$ cat src/rtl/uart_pkg.sv
// Shared definitions for the UART transmit arbiter.
//   UART_BYTE_W : width of one UART payload byte.
//   arb_state_t : arbiter FSM state encoding, also exported on the debug port.
package uart_pkg;

  localparam int UART_BYTE_W = 8;

  typedef enum logic [2:0] {
    ST_IDLE      = 3'd0,
    ST_LOAD      = 3'd1,
    ST_START     = 3'd2,
    ST_WAIT_DONE = 3'd3,
    ST_GAP       = 3'd4
  } arb_state_t;

endpackage

$ cat src/rtl/uart_tx_arbiter_rr_pick.sv
// rr_pick: combinational round-robin picker.
//   req [NUM_REQ-1:0] : request vector
//   ptr [IDX_W-1:0]   : highest-priority index for this pick
//   any               : at least one request is set
//   idx [IDX_W-1:0]   : first set request at or after ptr, wrapping
module rr_pick
  import uart_pkg::*;
#(
  parameter  int NUM_REQ = 4,
  localparam int IDX_W   = $clog2(NUM_REQ)
) (
  input  logic [NUM_REQ-1:0] req,
  input  logic [IDX_W-1:0]   ptr,
  output logic               any,
  output logic [IDX_W-1:0]   idx
);

  logic [IDX_W-1:0] cand;

  // Walk outward from ptr; the first hit wins and later hits are ignored.
  always_comb begin
    any  = 1'b0;
    idx  = '0;
    cand = '0;
    for (int i = 0; i < NUM_REQ; i++) begin
      cand = IDX_W'((int'(ptr) + i) % NUM_REQ);
      if (!any && req[cand]) begin
        any = 1'b1;
        idx = cand;
      end
    end
  end

endmodule

$ cat src/rtl/uart_tx_arbiter.sv
// uart_tx_arbiter: round-robin arbiter/sequencer sharing one UART TX core
// among NUM_REQ byte sources.
//
// Ports:
//   i_clk, i_rst_n        clock, synchronous active-low reset
//   i_req_valid/i_req_data per-requester byte offer (byte k at [8k+7:8k])
//   o_req_ready           one-hot single-cycle capture pulse to the winner
//   o_tx_start/o_tx_data  start pulse and latched byte to the UART core
//   i_tx_busy/i_tx_done   UART core status
//   o_grant_id            index of the current/last winner
//   o_busy                high in every state except IDLE
//   o_err_timeout         sticky watchdog flag (only with UART_ARB_TIMEOUT_EN)
//   o_dbg_state           current FSM state
//
// Handshake: a requester holds i_req_valid[k] with stable data until it sees
// o_req_ready[k]; the byte is captured in that same cycle. Dropping valid
// before ready is a withdrawal and is allowed.
//
// Optional feature: define UART_ARB_TIMEOUT_EN to add a WAIT_DONE watchdog.
module uart_tx_arbiter
  import uart_pkg::*;
#(
  parameter  int NUM_REQ     = 4,
  parameter  int GAP_CYC     = 0,
  parameter  int TIMEOUT_CYC = 200000,
  localparam int IDX_W       = $clog2(NUM_REQ)
) (
  input  logic                           i_clk,
  input  logic                           i_rst_n,
  input  logic [NUM_REQ-1:0]             i_req_valid,
  input  logic [UART_BYTE_W*NUM_REQ-1:0] i_req_data,
  output logic [NUM_REQ-1:0]             o_req_ready,
  output logic                           o_tx_start,
  output logic [UART_BYTE_W-1:0]         o_tx_data,
  input  logic                           i_tx_busy,
  input  logic                           i_tx_done,
  output logic [IDX_W-1:0]               o_grant_id,
  output logic                           o_busy,
`ifdef UART_ARB_TIMEOUT_EN
  output logic                           o_err_timeout,
`endif
  output arb_state_t                     o_dbg_state
);

  if (NUM_REQ < 2 || NUM_REQ > 8 || GAP_CYC < 0 || TIMEOUT_CYC < 1) begin : g_bad_param
    $error("uart_tx_arbiter: parameter out of range");
  end

  // One counter serves both the inter-frame gap and the watchdog; the two
  // never run at the same time.
`ifdef UART_ARB_TIMEOUT_EN
  localparam int CNT_MAX = (GAP_CYC > TIMEOUT_CYC) ? GAP_CYC : TIMEOUT_CYC;
`else
  localparam int CNT_MAX = GAP_CYC;
`endif
  localparam int CNT_W = (CNT_MAX < 1) ? 1 : $clog2(CNT_MAX + 1);

  arb_state_t             state;
  logic [IDX_W-1:0]       ptr;
  logic [IDX_W-1:0]       ptr_next;
  logic [CNT_W-1:0]       cnt;
  logic                   pick_any;
  logic [IDX_W-1:0]       pick_idx;
  logic [UART_BYTE_W-1:0] sel_byte;
  logic                   grant_valid;

  rr_pick #(.NUM_REQ(NUM_REQ)) u_pick (
    .req (i_req_valid),
    .ptr (ptr),
    .any (pick_any),
    .idx (pick_idx)
  );

  always_comb begin
    sel_byte = '0;
    for (int k = 0; k < NUM_REQ; k++) begin
      if (o_grant_id == IDX_W'(k)) sel_byte = i_req_data[k*UART_BYTE_W +: UART_BYTE_W];
    end
  end

  // Ready and start are decodes of the registered state gated by the
  // handshake input of the same cycle: a withdrawal in LOAD must suppress
  // ready, and start must fire in the first cycle the core reports idle.
  always_comb begin
    o_req_ready = '0;
    if (state == ST_LOAD) begin
      for (int k = 0; k < NUM_REQ; k++) begin
        o_req_ready[k] = (o_grant_id == IDX_W'(k)) && i_req_valid[k];
      end
    end
  end

  assign grant_valid = |o_req_ready;
  assign o_tx_start  = (state == ST_START) && !i_tx_busy;
  assign o_busy      = (state != ST_IDLE);
  assign o_dbg_state = state;
  assign ptr_next    = (o_grant_id == IDX_W'(NUM_REQ - 1)) ? '0 : o_grant_id + 1'b1;

  always_ff @(posedge i_clk) begin
    if (!i_rst_n) begin
      state      <= ST_IDLE;
      ptr        <= '0;
      o_grant_id <= '0;
      o_tx_data  <= '0;
      cnt        <= '0;
`ifdef UART_ARB_TIMEOUT_EN
      o_err_timeout <= 1'b0;
`endif
    end else begin
      case (state)
        ST_IDLE: begin
          if (pick_any) begin
            o_grant_id <= pick_idx;
            state      <= ST_LOAD;
          end
        end
        ST_LOAD: begin
          // Pointer advances past the winner even on withdrawal so a
          // flapping requester cannot hog the head of the rotation.
          ptr <= ptr_next;
          if (grant_valid) begin
            o_tx_data <= sel_byte;
            state     <= ST_START;
          end else begin
            state <= ST_IDLE;
          end
        end
        ST_START: begin
          if (!i_tx_busy) begin
            state <= ST_WAIT_DONE;
            cnt   <= '0;
          end
        end
        ST_WAIT_DONE: begin
          if (i_tx_done) begin
            if (GAP_CYC == 0) begin
              state <= ST_IDLE;
            end else begin
              state <= ST_GAP;
              cnt   <= '0;
            end
          end
`ifdef UART_ARB_TIMEOUT_EN
          else if (cnt == CNT_W'(TIMEOUT_CYC - 1)) begin
            o_err_timeout <= 1'b1;
            state         <= ST_IDLE;
          end else begin
            cnt <= cnt + 1'b1;
          end
`endif
        end
        ST_GAP: begin
          if (cnt == CNT_W'(GAP_CYC - 1)) state <= ST_IDLE;
          else                             cnt   <= cnt + 1'b1;
        end
        default: state <= ST_IDLE;
      endcase
    end
  end

endmodule

$ cat config.mk
export PLATFORM = ihp-sg13g2
export DESIGN_NAME = uart_tx_arbiter
export DESIGN_NICKNAME = d
export VERILOG_FILES = /design/src/rtl/uart_pkg.sv /design/src/rtl/uart_tx_arbiter_rr_pick.sv /design/src/rtl/uart_tx_arbiter.sv
export SDC_FILE = /design/constraint.sdc
export NUM_CORES = 1
export LEC_CHECK = 0
export CAP_MARGIN = 20
export CORE_MARGIN = 30
export CORE_UTILIZATION = 40
export DETAILED_ROUTE_END_ITERATION = 7
export DONT_BUFFER_PORTS = 1
export PLACE_DENSITY_LB_ADDON = 0.25
export SLEW_MARGIN = 20
export SYNTH_ARGS = -nofsm -noshare
export SYNTH_HDL_FRONTEND = slang
export SYNTH_SLANG_ARGS = --single-unit
$ cat constraint.sdc
create_clock -name i_clk -period 2.85 [get_ports i_clk]
set_clock_uncertainty 0.2 [all_clocks]
set_input_delay 0.285 -clock i_clk [delete_from_list [all_inputs] [get_ports i_clk]]
set_output_delay 0.285 -clock i_clk [all_outputs]
set_load 0.02 [all_outputs]
==> metrics.md, run 1 <==
| Metric | Value |
|---|---|
| Outcome | `finished, final reports clean` |
| Final hold vios | `0` |
| Post-route antenna net violation count | `0` |
| Pwr Density | `238.4 nW/um^2` |
| Crit-path max cell delay | `0.45 ns` |
| Worst-path fanout max | `8` |
| Initial antenna violation count | `0` |
| CP Launch Type | `flip-flop` |
| Routed length per instance | `39.17 microns` |
| Max-capacitance violation count | `0` |
| Post-Syn Area | `1876 sq um` |
| Num tapcells | `0` |
| H-tree depth | `1` |
| Core Area | `4638 sq um` |
| Die height | `128.5 microns` |
| Worst hold start | `i_rst_n` |
| Slowest stage cell, crit path | `nor4_1` |
| Routed WL | `4.975 mm` |
| DIE WIDTH | `128.5 microns` |
| Vias | `816` |
| Post-synth cell types | `32` |
| Multi-input gate area | `1003 sq um` |
| Cell count after synthesis | `111` |
| Hold worst-path end | `o_grant_id[0]` |
| Slew margin rel. | `81.12%` |
| Synth warnings | `1` |
| Worst R2R Start | `o_grant_id[1]` |
| Final max-slew violation count | `0` |
| # DRC | `0` |
| Placer congestion estimate | `0.5563` |
| Max clock buf depth | `2` |
| CTS buffer count | `3` |
| CTS root buf | `buf_2` |
| Worst slew pin tran | `0.4735 ns` |
| Routed vias/inst | `6.425` |
| Worst skew pair latency | `0.17 ns` |
| Largest net degree at the start of global routing | `9` |
| Pins over their fanout limit | `0` |
| Die area | `16510 sq um` |
| PostCTS Resize Cnt | `0` |
| RSZ-0062 raised after global routing | `no` |
| I/O Buffers | `0` |
| CTS tree | `done` |
| Inst Count DP | `123` |
| N_diodes | `0` |
| Reg-to-Reg End | `o_tx_data[3]` |
| Maximum vdd ir drop | `1364 uV` |
| Critical path cell sequence | `buf_1, nor4_1` |
| R2r setup slk | `1.35 ns` |
| CP required | `2.37 ns` |
| Fin crit period | `1.647 ns` |
| First-pass GRT wire length | `7.106 mm` |
| I/O Pins | `59` |
| 1st-iter DRT viols | `17` |
| DP Wirelength | `4.320 mm` |
| Grt ovf | `0` |
| Row cnt | `18` |
| Synth Area per Inst | `16.90 sq um` |
| Hold buffer count at CTS | `1` |
| Vias in the first global route | `900` |
| Setup repair bufs after CTS | `0` |
| Most used DFF post-synth | `dfrbpq_1` |
| FF-to-FF path depth | `6` |
| Crit path DAT | `1.16 ns` |
| Final worst-path cycle share | `57.80%` |
| Min-delay worst type | `in -> reg` |
| CTS clk-pin slew, worst paths | `0.08 ns` |
| Seq/Total Area, Yosys | `36.56%` |
| NumNets Final | `169` |
| Post-route setup TNS | `0 ns` |
| FF+latch area | `685.8 sq um` |
| Drt pass-1 iters | `3` |
| Achievable frequency | `607.0 MHz` |
| Share of cells above drive strength 1 | `4.724%` |
| Hold depth | `2` |
| Total Routing Usage GR | `4.142%` |
| Final setup violation count | `0` |
| Area Growth Syn to Fin | `3.482%` |
| Initial Utilization | `40.45%` |
| Worst setup EP type | `primary output` |
| Flops & latches, synth | `14` |
| Setup Crit Path Kind | `reg -> out` |
| Non-Filler Instances | `127` |
| Clk sink count | `14` |
| Fill cell count | `298` |
| Leak pwr | `0.1726 uW` |
[report_power, final]
part           switching, uW  total (uW)  internal, uW
clock network           37.0        58.3          21.2
registers               19.1         306           287
logic                   48.4        98.5          50.1
[kinds of logic (layout without fill, tap and decap cells)]
family                 Yosys count  count (layout)  synth area share [%]
multiplexers                    10              10                 18.18
flip-flops                      14              14                 36.56
other                            2              15                0.7737
AO/OA/AOI/OAI                   30              30                 15.86
AND/OR/NAND/NOR                 37              37                 18.67
buffers and inverters           17              20                 9.188
XOR/XNOR                         1               1                0.7737
[cell type report]
| class | count | area share, % |
|---|---|---|
| sequential | 14 | 35.33 |
| timing repair buffer | 8 | 3.458 |
| clock buffer | 3 | 1.402 |
| multi-input combinational | 78 | 51.68 |
| tie | 15 | 5.607 |
| inverter | 9 | 2.523 |
[per-layer routing]
metal / track usage [%] / wire length, microns
Metal2: 10.77 / 2908
Metal3: 6.307 / 2063
Metal4: 0 / 3
Metal5: 0 / 0
[layout by cell type, fill, tap and decap left out, drive strengths merged, types with 3 or more instances in the layout]
| master | netlist | layout |
|---|---|---|
| o21ai | 11 | 11 |
| buf | 8 | 10 |
| inv | 9 | 9 |
| nand2 | 3 | 3 |
| tiehi | 1 | 14 |
| dfrbpq | 14 | 14 |
| nor2b | 3 | 3 |
| nand3 | 9 | 9 |
| mux4 | 8 | 8 |
| nor3 | 3 | 3 |
| a21oi | 14 | 14 |
| nor2 | 7 | 7 |
| nand3b | 3 | 3 |
[synthesized netlist by cell type (3+ instances only)]
cell type | n | area (sq um)
dfrbpq_1 | 14 | 685.8
a21oi_1 | 13 | 117.9
o21ai_1 | 11 | 99.79
inv_1 | 9 | 48.99
nand3_1 | 9 | 81.65
mux4_1 | 8 | 304.8
nor2_1 | 7 | 50.80
buf_1 | 3 | 21.77
nand2_1 | 3 | 21.77
nand3b_1 | 3 | 38.10
nor3_1 | 3 | 27.22
[worst max path at each step]
stage | depth (start not counted) | end | startpoint
4_1_cts | 2 | o_req_ready[0] | o_grant_id[1]
2_1_floorplan | 2 | o_req_ready[0] | o_grant_id[1]
3_3_place_gp | 2 | o_req_ready[0] | o_grant_id[1]
6_report | 2 | o_req_ready[0] | o_grant_id[1]
5_1_grt | 2 | o_req_ready[0] | o_grant_id[1]
3_5_place_dp | 6 | o_tx_data[4] | o_grant_id[1]
[sequential cells by signal (all words and copies together), names as in the netlist]
| signal | count |
|---|---|
| o_tx_data | 8 |
| o_dbg_state | 2 |
| o_grant_id | 2 |
| ptr | 2 |
[worst max-delay path: cells and delay by family, from the launching register on]
| kind | cells | cell delay, ns |
|---|---|---|
| and+or+nand+nor | 1 | 0.45 |
| buffers and inverters | 1 | 0.22 |
| DFF | 1 | 0.32 |
[through the flow]
step	hold WS (ns)	worst slack, ns	total power [uW]	instance area [sq um]	utilization [%]
floorplan	0.1010	1.562	401.0	1970	-
global placement	0.1268	1.366	408.7	1898	40.92
detailed placement	0.1269	1.341	411.1	1898	40.92
CTS	0.06781	1.125	470.9	1941	41.86
global route	0.08811	1.089	484.2	1941	41.86
finish	0.07553	1.203	462.8	1941	41.86
(Power assumes the default switching activity.)
==> inputs of run 2 (changes only) <==
==> constraint.sdc (replaced) <==
create_clock -name i_clk -period 1.5 [get_ports i_clk]
set_clock_uncertainty 0.2 [all_clocks]
set_input_delay 0.15 -clock i_clk [delete_from_list [all_inputs] [get_ports i_clk]]
set_output_delay 0.15 -clock i_clk [all_outputs]
set_load 0.02 [all_outputs]
==> metrics.md, run 2 (synthesis gave the netlist of run 1 again) <==
| Metric | Value |
|---|---|
| Worst-path fanout max | `5` |
| I/O Buffers | `0` |
| Critical Path Source | `o_dbg_state[0]` |
| DIE WIDTH | `128.5 microns` |
| Setup Crit Path Kind | `reg -> reg` |
| Worst R2R Start | `o_dbg_state[0]` |
| Worst skew pair latency | `0.17 ns` |
| # DRC | `0` |
| Biggest register | `o_tx_data` |
| Max-capacitance violation count | `0` |
| Crit path DAT | `1.29 ns` |
| Row cnt | `18` |
| Commonest cells after routing, fill and taps aside | `14 x dfrbpq_1, 14 x tiehi, 13 x a21oi_1` |
| Min-delay worst type | `in -> reg` |
| Drt pass-1 iters | `3` |
| CTS clk-pin slew, worst paths | `0.08 ns` |
| Reg-to-Reg End | `o_grant_id[1]` |
| Final worst-path cycle share | `96.19%` |
| CTS buffer count | `3` |
| Grt ovf | `0` |
| Max clock buf depth | `2` |
| Max FFs per register | `8` |
| Post-route antenna net violation count | `0` |
| FF-to-FF path depth | `5` |
| Placer congestion estimate | `0.5639` |
| Routed vias/inst | `6.187` |
| Vias | `860` |
| Slew margin rel. | `86.28%` |
| R2r setup slk | `0.06 ns` |
| Initial Utilization | `40.45%` |
| First-pass GRT wire length | `7.250 mm` |
| Combinational Power Share | `23.5%` |
| Pins over their fanout limit | `0` |
| Total Routing Usage GR | `4.235%` |
| Setup repair bufs after CTS | `0` |
| Outcome | `finished, final reports clean` |
| Final max-slew violation count | `0` |
| Die height | `128.5 microns` |
| Fin crit period | `1.443 ns` |
| Num tapcells | `0` |
| Final setup violation count | `0` |
| Sequential share of power | `63.8%` |
| Largest net degree at the start of global routing | `9` |
| CTS tree | `done` |
| CP required | `1.35 ns` |
| Die area | `16510 sq um` |
| Crit path to | `o_grant_id[1]` |
| Post-route setup TNS | `0 ns` |
| Share of cells above drive strength 1 | `6.475%` |
| Setup WS pre-CTS | `0.2218 ns` |
| Worst setup EP type | `flip-flop` |
| Setup ws final | `0.05711 ns` |
| 1st-iter DRT viols | `46` |
| NumNets Final | `181` |
| P_sw | `209.0 uW` |
| Design internal power | `695.5 uW` |
| I/O Pins | `59` |
| DP Wirelength | `4.545 mm` |
| CTS root buf | `buf_2` |
| Leak pwr | `0.1664 uW` |
| Vias in the first global route | `899` |
| RSZ-0062 raised after global routing | `no` |
| Net Sw Frac | `23.10%` |
| Worst slew pin tran | `0.3439 ns` |
| H-tree depth | `1` |
| Core Area | `4638 sq um` |
| Initial antenna violation count | `0` |
| Maximum vdd ir drop | `4188 uV` |
| CP Launch Type | `flip-flop` |
| Routed length per instance | `37.85 microns` |
| Pwr Density | `431.3 nW/um^2` |
| Clk sink count | `14` |
| Clock share of power | `12.7%` |
| Routed WL | `5.261 mm` |
| Hold_ws | `0.008105 ns` |
| Final hold vios | `0` |
| Area Growth Syn to Fin | `11.80%` |
| N_diodes | `0` |
| Achievable frequency | `693.1 MHz` |
| Worst hold start | `i_req_valid[1]` |
## run 2: worst min-delay path by stage
stage,cells after the start,slack [ns],to
2_1_floorplan,1,0.04,o_dbg_state[0]
3_3_place_gp,1,0.04,o_dbg_state[0]
3_5_place_dp,1,0.04,o_dbg_state[0]
4_1_cts,4,0.001,o_grant_id[0]
5_1_grt,4,0.01,o_grant_id[0]
6_report,4,0.008,o_grant_id[0]
## run 2: metrics by stage
| stage | power, uW | instances | utilization [%] | cell area (sq um) |
|---|---|---|---|---|
| after floorplan | 761.9 | 124 | - | 1970 |
| after global placement | 780.8 | 128 | 41.78 | 1938 |
| after detailed placement | 786.6 | 128 | 41.78 | 1938 |
| after CTS | 912.0 | 139 | 45.19 | 2096 |
| after global routing | 941.9 | 139 | 45.23 | 2097 |
| final | 904.7 | 139 | 45.23 | 2097 |
## run 2: power groups by stage
stage          Clock [uW]  Combinational (uW)  Sequential (uW)
6_report              115                 213              577
5_1_grt               132                 231              578
4_1_cts               122                 214              577
3_5_place_dp            0                 197              590
3_3_place_gp            0                 193              588
2_1_floorplan           0                 174              588
## run 2: layer usage
layer	global-route usage [%]	wire length (microns)
Metal2	11.60	3179
Metal4	0	7
Metal5	0	0
Metal3	5.998	2074
## run 2: final cells by class
cell class | count | area (sq um)
Multi-Input combinational cell | 78 | 1005
Tie cell | 15 | 108.9
Inverter | 9 | 48.99
Timing Repair Buffer | 20 | 221.4
Clock buffer | 3 | 27.22
Sequential cell | 14 | 685.8
Fill cell | 285 | 2540
## run 2: timing repair
action	CTS	global route
gates resized for setup	0	1
hold buffers	8	0
setup endpoints to repair	0	1
endpoints found under the hold margin	6	0
## run 2: critical path, stage by stage, from the launching register on
cell and delay (ns):
dfrbpq_1 0.23, or2_2 0.20, or2_1 0.14, nand3b_1 0.10, dlygate4sd3_1 0.39, a21oi_1 0.07
==> inputs of run 3 (changes only) <==
--- a/config.mk
+++ b/config.mk
@@ -8,6 +8,7 @@
 export CAP_MARGIN = 20
 export CORE_MARGIN = 30
 export CORE_UTILIZATION = 40
+export CTS_BUF_LIST = sg13g2_buf_8
 export DETAILED_ROUTE_END_ITERATION = 7
 export DONT_BUFFER_PORTS = 1
 export PLACE_DENSITY_LB_ADDON = 0.25
==> metrics.md, run 3 (synthesis gave the netlist of run 1 again) <==
| Metric | Value |
|---|---|
| Outcome | `finished with violations` |
| Failing checks | `hold timing` |
| Initial Utilization | `40.45%` |
| Worst skew pair latency | `0.13 ns` |
| Delay-heaviest family, CP | `simple AND/OR/NAND/NOR gates` |
| Setup ws final | `0.1906 ns` |
| CTS tree | `done` |
| Crit path DAT | `0.96 ns` |
| WL Metal4 | `6 microns` |
| Largest net degree at the start of global routing | `9` |
| Die height | `128.5 microns` |
| Setup Crit Path Kind | `reg -> out` |
| Leak pwr | `0.1686 uW` |
| Final worst-path cycle share | `87.30%` |
| Core Area | `4638 sq um` |
| DIE WIDTH | `128.5 microns` |
| Routed vias/inst | `6.485` |
| Inst Count DP | `128` |
| Area Growth Syn to Fin | `7.930%` |
| Critical path cell sequence | `buf_1, inv_1, nor3_1` |
| Num tapcells | `0` |
| Post-route antenna net violation count | `0` |
| Total Routing Usage GR | `4.235%` |
| Final max-slew violation count | `0` |
| DP Wirelength | `4.545 mm` |
| Non-Filler Instances | `132` |
| Share of cells above drive strength 1 | `6.061%` |
| Metal3 wire len | `2.080 mm` |
| Vias | `856` |
| Pwr Total | `1017 uW` |
| R2r setup slk | `0.21 ns` |
| Max FFs per register | `8` |
| Hold_ws | `-0.001196 ns` |
| CTS root buf | `buf_8` |
| Crit-path max cell delay | `0.32 ns` |
| Row cnt | `18` |
| Routed length per instance | `39.45 microns` |
| CTS buffer count | `3` |
| Min-delay worst type | `in -> reg` |
| Multi-input gate area | `1003 sq um` |
| # DRC | `0` |
| First-pass GRT wire length | `7.164 mm` |
| Reg-to-Reg End | `o_tx_data[0]` |
| Setup WS pre-CTS | `0.2218 ns` |
| 1st-iter DRT viols | `26` |
| I/O Pins | `59` |
| Initial antenna violation count | `0` |
| Achievable frequency | `763.7 MHz` |
| Metal2 WL | `3.122 mm` |
| CTS clk-pin slew, worst paths | `0.03 ns` |
| Biggest register | `o_tx_data` |
| Worst R2R Start | `o_grant_id[1]` |
| Die area | `16510 sq um` |
| Max-capacitance violation count | `0` |
| CP Launch Type | `flip-flop` |
| Worst slew pin tran | `0.3609 ns` |
| Pwr Density | `502.4 nW/um^2` |
| Drt pass-1 iters | `4` |
| Max clock buf depth | `2` |
| Clk sink count | `14` |
| RSZ-0062 raised after global routing | `no` |
| Slew margin rel. | `85.60%` |
| Setup repair bufs after CTS | `0` |
| Hold worst-path end | `o_grant_id[0]` |
| Worst hold start | `i_rst_n` |
| Routed WL | `5.208 mm` |
| N_diodes | `0` |
| H-tree depth | `1` |
| Grt ovf | `0` |
| Maximum vdd ir drop | `5528 uV` |
| Pins over their fanout limit | `0` |
| Commonest cells after routing, fill and taps aside | `14 x dfrbpq_1, 14 x tiehi, 13 x a21oi_1` |
| Vias in the first global route | `875` |
| FF+latch area | `685.8 sq um` |
| Final hold vios | `1` |
| Worst setup EP type | `primary output` |
| I/O Buffers | `0` |
| Crit path buffers/inverters | `2` |
| Fin crit period | `1.309 ns` |
| FF-to-FF path depth | `5` |
| Post-route setup TNS | `0 ns` |
| Fill cell count | `296` |
| Worst-path fanout max | `5` |
| Slowest stage cell, crit path | `nor3_1` |
| Levels on crit path | `3` |
| Final setup violation count | `0` |
| Hold depth | `2` |
| Placer congestion estimate | `0.5639` |
| CP required | `1.15 ns` |
| NumNets Final | `174` |
==> run 3: cell count changes in the layout (fill, tap and decap cells not counted) <==
cell,delta
or2_2,-1
or2_1,+1
buf_8,+3
buf_2,-3
dlygate4sd3_1,-7
==> run 3: final cells by class <==
| type | instances | share of cell area [%] |
|---|---|---|
| clock buffer | 3 | 3.495 |
| inverter | 9 | 2.419 |
| multi-input combinational | 78 | 49.55 |
| sequential | 14 | 33.87 |
| tie | 15 | 5.376 |
| timing repair buffer | 13 | 5.287 |
==> run 3: how the worst max path moves through the flow <==
stage	start	endpoint	slack (ns)
after global placement	o_grant_id[0]	o_tx_data[2]	0.26
after global routing	o_grant_id[1]	o_tx_data[0]	0.10
final	o_dbg_state[1]	o_tx_start	0.19
after CTS	o_dbg_state[1]	o_tx_start	0.18
after floorplan	o_grant_id[0]	o_tx_data[0]	0.31
after detailed placement	o_grant_id[1]	o_tx_data[0]	0.22
==> run 3: stage by stage <==
step / area, sq um / util, %
after detailed placement: 1938 / 41.78
final: 2025 / 43.66
after global routing: 2025 / 43.66
after CTS: 2025 / 43.66
after floorplan: 1970 / -
after global placement: 1938 / 41.78
==> run 3: report_power, final <==
part	switching (uW)	internal [uW]	total, uW
Clock	88.7	148	237
Sequential	32.7	551	584
Combinational	99.5	97.4	197
Total	221	796	1020
==> run 3: repair_timing <==
action,CTS,global route
endpoints found under the hold margin,1,0
gates resized for setup,0,0
hold buffers,1,0
setup endpoints to repair,0,0
==> run 3: layer usage <==
metal,vias to the layer above,part of all wire (%),track usage (%)
Metal1,452,-,-
Metal2,400,60,11.80
Metal3,4,40,5.843
Metal4,0,0.12,0
Metal5,-,0,0
==> run 3: worst register-to-register path, delay by kind of cell, from the launching register on <==
kind / cells / stage delay [ns]
AO/OA/AOI/OAI: 3 / 0.34
buffers and inverters: 1 / 0.15
flip-flops: 1 / 0.27
AND/OR/NAND/NOR: 1 / 0.20
